**src/rtl/arb_pkg.sv**
```systemverilog
// ----------------------------------------------------------------------------
// arb_pkg
// Shared definitions for the 16-way round-robin arbiter:
//   - NUM_REQ / SEL_W : requester count and select width
//   - arb_state_t     : arbiter FSM states
//   - rr_pick()       : round-robin priority pick returning {found, idx}
// ----------------------------------------------------------------------------
`timescale 1ns/1ps
package arb_pkg;

    localparam int NUM_REQ = 16;
    localparam int SEL_W   = 4;

    typedef enum logic {
        IDLE = 1'b0,
        BUSY = 1'b1
    } arb_state_t;

    // Search order is ptr+1, ptr+2, ... ptr (4-bit wrap), so the last
    // grantee is the lowest priority. Scanning from the far end and letting
    // the later (nearer) hit overwrite gives the nearest requester.
    function automatic logic [SEL_W:0] rr_pick(input logic [NUM_REQ-1:0] req,
                                               input logic [SEL_W-1:0]   ptr);
        logic [SEL_W:0]   res;
        logic [SEL_W-1:0] idx;
        res = '0;
        for (int k = NUM_REQ; k >= 1; k--) begin
            idx = ptr + SEL_W'(k);
            if (req[idx]) begin
                res = {1'b1, idx};
            end
        end
        return res;
    endfunction

endpackage

```
**src/rtl/mux16.sv**
```systemverilog
// ----------------------------------------------------------------------------
// mux16
// 16:1 payload multiplexer.
//   sel      in  4          index of the slice to forward
//   data_in  in  16*width   slice i at [i*width +: width]
//   data_out out width      selected slice (combinational)
// ----------------------------------------------------------------------------
`timescale 1ns/1ps
module mux16
    import arb_pkg::*;
#(
    parameter int width = 32
) (
    input  logic [SEL_W-1:0]         sel,
    input  logic [NUM_REQ*width-1:0] data_in,
    output logic [width-1:0]         data_out
);

    always_comb begin
        data_out = '0;
        for (int i = 0; i < NUM_REQ; i++) begin
            if (sel == SEL_W'(i)) begin
                data_out = data_in[i*width +: width];
            end
        end
    end

endmodule

```
**src/rtl/mux16_rr_arbiter.sv**
```systemverilog
// ----------------------------------------------------------------------------
// mux16_rr_arbiter
// Round-robin arbiter sharing one downstream resource among 16 requesters.
// Holds a grant until the resource pulses done, re-arbitrates back-to-back on
// completion, and releases a hung grant after TIMEOUT cycles.
//   clk         in   system clock
//   rst         in   asynchronous active-high reset
//   req         in   16  request vector (bit i = requester i)
//   data_in     in   16*width payloads, requester i at [i*width +: width]
//   done        in   resource completed the current transaction
//   sel         out  4   current grantee index (mux16 select)
//   grant       out  16  one-hot grant, zero when idle
//   busy        out  a grant is active
//   data_out    out  width payload of the selected requester
//   ack         out  16  one-hot completion pulse to the grantee
//   timeout_err out  1-cycle pulse when the watchdog releases a grant
// ----------------------------------------------------------------------------
`timescale 1ns/1ps
module mux16_rr_arbiter
    import arb_pkg::*;
#(
    parameter int width   = 32,
    parameter int TIMEOUT = 64
) (
    input  logic                     clk,
    input  logic                     rst,
    input  logic [NUM_REQ-1:0]       req,
    input  logic [NUM_REQ*width-1:0] data_in,
    input  logic                     done,
    output logic [SEL_W-1:0]         sel,
    output logic [NUM_REQ-1:0]       grant,
    output logic                     busy,
    output logic [width-1:0]         data_out,
    output logic [NUM_REQ-1:0]       ack,
    output logic                     timeout_err
);

    localparam int WDOG_W = $clog2(TIMEOUT) + 1;
    localparam logic [WDOG_W-1:0] WDOG_MAX  = {WDOG_W{1'b1}};
    localparam logic [WDOG_W-1:0] WDOG_LAST = WDOG_W'(TIMEOUT - 1);

    arb_state_t           state_q, state_d;
    logic [NUM_REQ-1:0]   grant_q, grant_d;
    logic [SEL_W-1:0]     sel_q, sel_d;
    logic [SEL_W-1:0]     ptr_q, ptr_d;
    logic [WDOG_W-1:0]    wdog_q, wdog_d;
    logic                 timeout_err_q, timeout_err_d;
    logic [SEL_W:0]       pick;

    always_comb begin
        state_d       = state_q;
        grant_d       = grant_q;
        sel_d         = sel_q;
        ptr_d         = ptr_q;
        wdog_d        = wdog_q;
        timeout_err_d = 1'b0;
        pick          = '0;

        case (state_q)
            IDLE: begin
                pick = rr_pick(req, ptr_q);
                if (pick[SEL_W]) begin
                    grant_d = NUM_REQ'(1) << pick[SEL_W-1:0];
                    sel_d   = pick[SEL_W-1:0];
                    ptr_d   = pick[SEL_W-1:0];
                    wdog_d  = '0;
                    state_d = BUSY;
                end
            end
            BUSY: begin
                if (wdog_q != WDOG_MAX) begin
                    wdog_d = wdog_q + WDOG_W'(1);
                end
                if (done) begin
                    // The finished requester still holds req this cycle, so
                    // mask it out before picking the next winner.
                    pick = rr_pick(req & ~grant_q, ptr_q);
                    if (pick[SEL_W]) begin
                        grant_d = NUM_REQ'(1) << pick[SEL_W-1:0];
                        sel_d   = pick[SEL_W-1:0];
                        ptr_d   = pick[SEL_W-1:0];
                        wdog_d  = '0;
                    end else begin
                        grant_d = '0;
                        wdog_d  = '0;
                        state_d = IDLE;
                    end
                end else if (wdog_q == WDOG_LAST) begin
                    // Hung grant: release it; ptr keeps the hung requester
                    // so it becomes lowest priority next round.
                    grant_d       = '0;
                    wdog_d        = '0;
                    timeout_err_d = 1'b1;
                    state_d       = IDLE;
                end
            end
            default: begin
                state_d = IDLE;
                grant_d = '0;
            end
        endcase
    end

    always_ff @(posedge clk or posedge rst) begin
        if (rst) begin
            state_q       <= IDLE;
            grant_q       <= '0;
            sel_q         <= '0;
            ptr_q         <= 4'hF;
            wdog_q        <= '0;
            timeout_err_q <= 1'b0;
        end else begin
            state_q       <= state_d;
            grant_q       <= grant_d;
            sel_q         <= sel_d;
            ptr_q         <= ptr_d;
            wdog_q        <= wdog_d;
            timeout_err_q <= timeout_err_d;
        end
    end

    assign busy        = (state_q == BUSY);
    assign sel         = sel_q;
    assign grant       = grant_q;
    assign timeout_err = timeout_err_q;
    assign ack         = grant_q & {NUM_REQ{done & busy}};

    mux16 #(.width(width)) u_mux16 (
        .sel      (sel_q),
        .data_in  (data_in),
        .data_out (data_out)
    );

endmodule

```
**config.mk**
```make
export PLATFORM = asap7
export DESIGN_NAME = mux16_rr_arbiter
export DESIGN_NICKNAME = d
export VERILOG_FILES = /design/src/rtl/arb_pkg.sv /design/src/rtl/mux16.sv /design/src/rtl/mux16_rr_arbiter.sv
export SDC_FILE = /design/constraint.sdc
export NUM_CORES = 1
export LEC_CHECK = 0
export BUFFER_PORTS_ARGS = -buffer_cell BUFx2_ASAP7_75t_R
export CORE_ASPECT_RATIO = 0.5
export CORE_MARGIN = 3
export CORE_UTILIZATION = 55
export CORNER = TC
export DETAILED_ROUTE_END_ITERATION = 8
export PLACE_DENSITY = 0.95
export SLEW_MARGIN = 30
export SYNTH_ARGS = -nofsm -noshare
export SYNTH_HDL_FRONTEND = slang
export SYNTH_HIERARCHICAL = 1
export SYNTH_MINIMUM_KEEP_SIZE = 0
export SYNTH_SLANG_ARGS = --single-unit
```
**constraint.sdc**
```tcl
# times in ps, capacitances in fF
create_clock -name clk -period 900 [get_ports clk]
set_input_delay 45 -clock clk [delete_from_list [all_inputs] [get_ports clk]]
set_output_delay 45 -clock clk [all_outputs]
set_load 5 [all_outputs]
```
==> metrics.cfg, run 1 <==
[clock_tree]
htreeDepth=2
numCtsBuffers=5
cts_tree=done
path_clk_slew_ps=16
cts_sinks=33
clock_latency_ps=49
clockBufferDepth=2
postCtsSetupBuffers=0
cts_hold_buf=0
cts_resized=0
root_buffer=BUFx8

[logic_synthesis]
synth_top_cell_area_share_pct=9.30
ys_top_cells_by_count=AO21x1, OA21x2, AND2x2
synth-async-reset-ratio_pct=100
synth_seq_cells=33
synth_comb_area_leader=compound AO/OA/AOI/OAI gates
synth_xor_area_share_pct=1.53
synth_adder_area_share_pct=0
avgSynthCellArea_um2=0.109
yosys_warnings=33
synth_compound_area_share_pct=53.4
syn-cell-area_um2=180
synth_area_leaders=AO21x1, OA21x2, DFFASRHQNx1
synth_simple_gate_area_share_pct=29.4
seq_area_frac_synth_pct=6.96
synth_top_area_cell=AO21x1
synth_flop_cell=DFFASRHQNx1
yosysMostFrequentCell=AO21x1
syn_inst=1653
ys_types=50

[timing]
worst_pin_slew_ps=194
fmax_ghz=1.41
hold_viol_final=0
worst_slack_ps=188
setup_tns_ps=0
setup_violations=0
finalCritPeriodShare_pct=79.1
rsz0062_at_grt=no
drv_slew=0
fin_skew_ps=2.87
min_period_ps=712
slew_headroom_pct=39.3

[worst_setup_path]
cp_data_arrival_time_ps=741
worstRegToRegCells=13
end_kind=register
cp_max_fo=30
cp-start-kind=register
cp.required_ps=930
crit_type=register to register

[place]
dp_cells=2280
gp_congestion=0.738
io_buffer_count=600
dp_slack_ps=199
placed_area_um2=219
dp_hpwl_mm=8.27

[route]
wl_m4_mm=2.39
drt_pass1_iterations=5
wl_m3_mm=3.88
drc=0
vias_per_cell=9.76
routed_wirelength_mm=9.81
drtIter0Drc=961
ant_nets=0
num_vias=22300
wirelength_m2_mm=2.10
wl_per_cell_um=4.29

[min_path]
holdCritPathClass=input port to asynchronous set/reset pin

[grt]
grt_pass1_vias=18700
grt_pass1_wl_mm=13.0
track_usage_pct=18.4
overflow=0
grt_max_degree=58

[layout]
area_growth_pct=22.5
drive_above_1_share_pct=52.0
layout.cells.non_filler=2288
fin_nets=2702
design_area_um2=220
n_antenna_cell=0
fillers=1475
seq_area_um2=12.5
multi_input_area_um2=152

[floorplanning]
dieArea_um2=593
die_x_um=31.6
die_h_um=18.8
pin_count=601
fp-row-count=46
core_um2=317
initial_utilization_pct=56.8

[run]
drv_cap=0

[run_status]
outcome=finished clean

## critical path, stage by stage, from the launching register on
cell and delay [ps]:
DFFASRHQNx1 104, BUFx3 68, NAND2x1 46, XNOR2x2 85, OR2x2 38, OA211x2 37
OR4x1 67, NOR2x1 21, AND5x1 44, AND5x2 40, OR2x6 27, OAI21x1 27
OA211x2 60, AOI21x1 15
## cell families after synthesis
group,Yosys count
buffers and inverters,219
AND/OR/NAND/NOR,573
AO/OA/AOI/OAI,810
other,1
flip-flops,33
XOR/XNOR,17
## layout make-up
cell class                 instances  share of cell area [%]
clock buffer                       7                   0.510
timing repair buffer             627                    21.2
inverter                          71                    1.47
multi-input combinational       1400                    68.9
tie                               33                   0.655
sequential                        33                    5.68
tap                              116                    1.54
clock inverter                     1                  0.0331
## final timing paths
path / start / end / slack [ps]
max in group asynchronous: rst / ptr_q[1] / 782
setup / recovery: ptr_q[1] / ptr_q[2] / 188
setup reg to reg: ptr_q[1] / ptr_q[2] / 188
hold / removal: rst / grant[8] / 0.8
hold reg to reg: sel[3] / sel[3] / 57
min in group clk: sel[3] / sel[3] / 57
## flip-flops by register name, indices dropped and copies added, names as in the netlist
signal / flops
sel: 4
busy: 1
timeout_err: 1
grant: 16
ptr_q: 4
wdog_q: 7
## per-stage QoR
step           hold WS (ps)  util, %
2_1_floorplan          55.0        -
3_3_place_gp           52.7     68.7
3_5_place_dp           54.8     69.2
4_1_cts                1.23     69.6
5_1_grt               0.383     69.6
6_report              0.842     69.6
## cell usage in the layout (no fill, tap or decap), drive strengths merged, types with 14 or more instances in the layout
cell type    n
AOI211      25
TIEHI       33
INV         72
NAND2       91
BUF        634
OA21       150
DFFASRHQN   33
NOR2        35
OA211       78
AOI22       16
OAI21       61
AO32        29
AND3       122
AND4        18
AND2       127
OR4         15
AO22        69
AO221       76
AOI221      20
AO21       209
XNOR2       14
OR3         81
AOI21       39
AO222       19
OR2         54
## per-layer routing
metal	up-vias	global-route usage (%)	part of all wire, %
M7	-	0	0
M6	6	0.213	0.32
M5	32	13.5	14
M4	782	14.3	24
M3	3522	32.8	40
M2	10600	30.9	21
M1	7391	-	-
Power of run 1 is not shown: default switching activity piles up to over one toggle a cycle in this logic, so the estimate is an artifact.
==> run 2: changes to the inputs <==
--- a/config.mk
+++ b/config.mk
@@ -8,10 +8,10 @@
 export BUFFER_PORTS_ARGS = -buffer_cell BUFx2_ASAP7_75t_R
 export CORE_ASPECT_RATIO = 0.5
 export CORE_MARGIN = 3
-export CORE_UTILIZATION = 55
+export CORE_UTILIZATION = 46
 export CORNER = TC
 export DETAILED_ROUTE_END_ITERATION = 8
-export PLACE_DENSITY = 0.95
+export PLACE_DENSITY = 0.87
 export SLEW_MARGIN = 30
 export SYNTH_ARGS = -nofsm -noshare
 export SYNTH_HDL_FRONTEND = slang
==> constraint.sdc (replaced) <==
# times in ps, capacitances in fF
create_clock -name clk -period 580 [get_ports clk]
set_input_delay 29 -clock clk [delete_from_list [all_inputs] [get_ports clk]]
set_output_delay 29 -clock clk [all_outputs]
set_load 5 [all_outputs]
==> metrics.cfg, run 2 (synthesis results as in run 1) <==
[route]
drc=0
ant_nets=0
routed_wirelength_mm=9.31
num_vias=21600
wl_per_cell_um=4.00
drtIter0Drc=763
vias_per_cell=9.29
drt_pass1_iterations=5

[timing]
fin_skew_ps=2.15
rsz0062_at_grt=no
min_period_ps=575
slew_headroom_pct=37.5
setup_violations=0
hold_slack_ps=21.4
setup_tns_ps=0
finalCritPeriodShare_pct=99.1
drv_slew=0
fmax_ghz=1.74
worst_pin_slew_ps=200
hold_viol_final=0

[clock_tree]
cts_sinks=33
cts_hold_buf=0
numCtsBuffers=5
root_buffer=BUFx8
cts_tree=done
clock_latency_ps=48
path_clk_slew_ps=15
htreeDepth=2
clockBufferDepth=2

[layout]
fin_nets=2731
final_common_cell=BUFx2
largest_reg_flops=16
design_area_um2=223
area_growth_pct=24.1
n_antenna_cell=0
layout_common_cells=BUFx2, AO21x1, OA21x2
drive_above_1_share_pct=52.6

[worst_setup_path]
crit_type=register to register
cp_data_arrival_time_ps=606
slowest_stage=DFFASRHQNx1
rr_startpoint=ptr_q[1]
worstRegToRegCells=13
cp_cell_sequence=BUFx10, OR3x1, NAND2x2, AND2x2, AO22x1, NOR2x1, NAND2x1, AND5x1, AO21x1, AND3x1, AO32x1, AO32x1, OA21x2
cp-start-kind=register
critical_path.max_stage_delay_ps=82
cp_max_fo=59
critPathMostFrequentCell=AO32x1
cp.required_ps=611
end_kind=register
r2r_setup_slack_ps=5
reg2reg_to=grant[11]

[min_path]
holdCritPathClass=input port to asynchronous set/reset pin

[floorplanning]
initial_utilization_pct=47.7
core_um2=377
pin_count=601
die_h_um=20.0
fp-row-count=50
dieArea_um2=678
die_x_um=34.0

[grt]
grt_max_degree=76
track_usage_pct=15.3
grt_pass1_wl_mm=12.5
grt_pass1_vias=18000
overflow=0

[place]
dp_hpwl_mm=7.98
placed_area_um2=222
io_buffer_count=600
gp_congestion=0.718

[run_status]
outcome=finished clean

[run]
drv_cap=0

run 2: cell types whose count changed in the layout (fill, tap and decap cells not counted), sizes merged:
cell,delta
BUF,+29
run 2: worst max-delay path by stage:
stage	start	to	slack [ps]	cells past startpoint
5_1_grt	ptr_q[2]	grant[0]	0.5	13
3_3_place_gp	ptr_q[0]	grant[11]	23	14
2_1_floorplan	ptr_q[0]	ptr_q[2]	39	14
3_5_place_dp	ptr_q[0]	ptr_q[2]	14	14
6_report	ptr_q[1]	grant[11]	5	13
4_1_cts	ptr_q[0]	grant[11]	11	14
run 2: worst max-delay path: cells and delay by family, from the launching register on:
family / cells / cell delay (ps)
simple gates: 7 / 231
buf+inv: 1 / 50
compound gates: 5 / 173
flops: 1 / 82
run 2: stage by stage:
| stage | worst slack [ps] | utilization, % | instances |
|---|---|---|---|
| 2_1_floorplan | 39.3 | - | 1685 |
| 3_3_place_gp | 22.9 | 58.8 | 2317 |
| 3_5_place_dp | 13.9 | 58.8 | 2317 |
| 4_1_cts | 11.4 | 59.1 | 2325 |
| 5_1_grt | 0.455 | 59.2 | 2327 |
| 6_report | 5.37 | 59.2 | 2327 |
run 2: repair_timing:
action / 4_1_cts / 5_1_grt
gates resized for setup: 0 / 2
setup buffers: 0 / 2
endpoints found under the setup margin: 0 / 17
run 2: final cells by class:
class                           instances  area, µm²
Multi-Input combinational cell       1400        152
Tie cell                               33       1.44
Fill cell                            1975        154
Inverter                               71       3.24
Clock buffer                            7       1.12
Timing Repair Buffer                  656       49.3
Clock inverter                          1     0.0729
Tap cell                              126       3.67
Sequential cell                        33       12.5
run 2: per-layer routing:
metal  vias up  GRT usage, %  wire length (µm)
M4         700          10.5              2010
M5          29          12.1              1300
M1        7449             -                 -
M7           -             0                 1
M6           8         0.765                61
M3        2819          26.3              3650
M2       10600          26.9              2280
Power of run 2 is left out for the same reason.
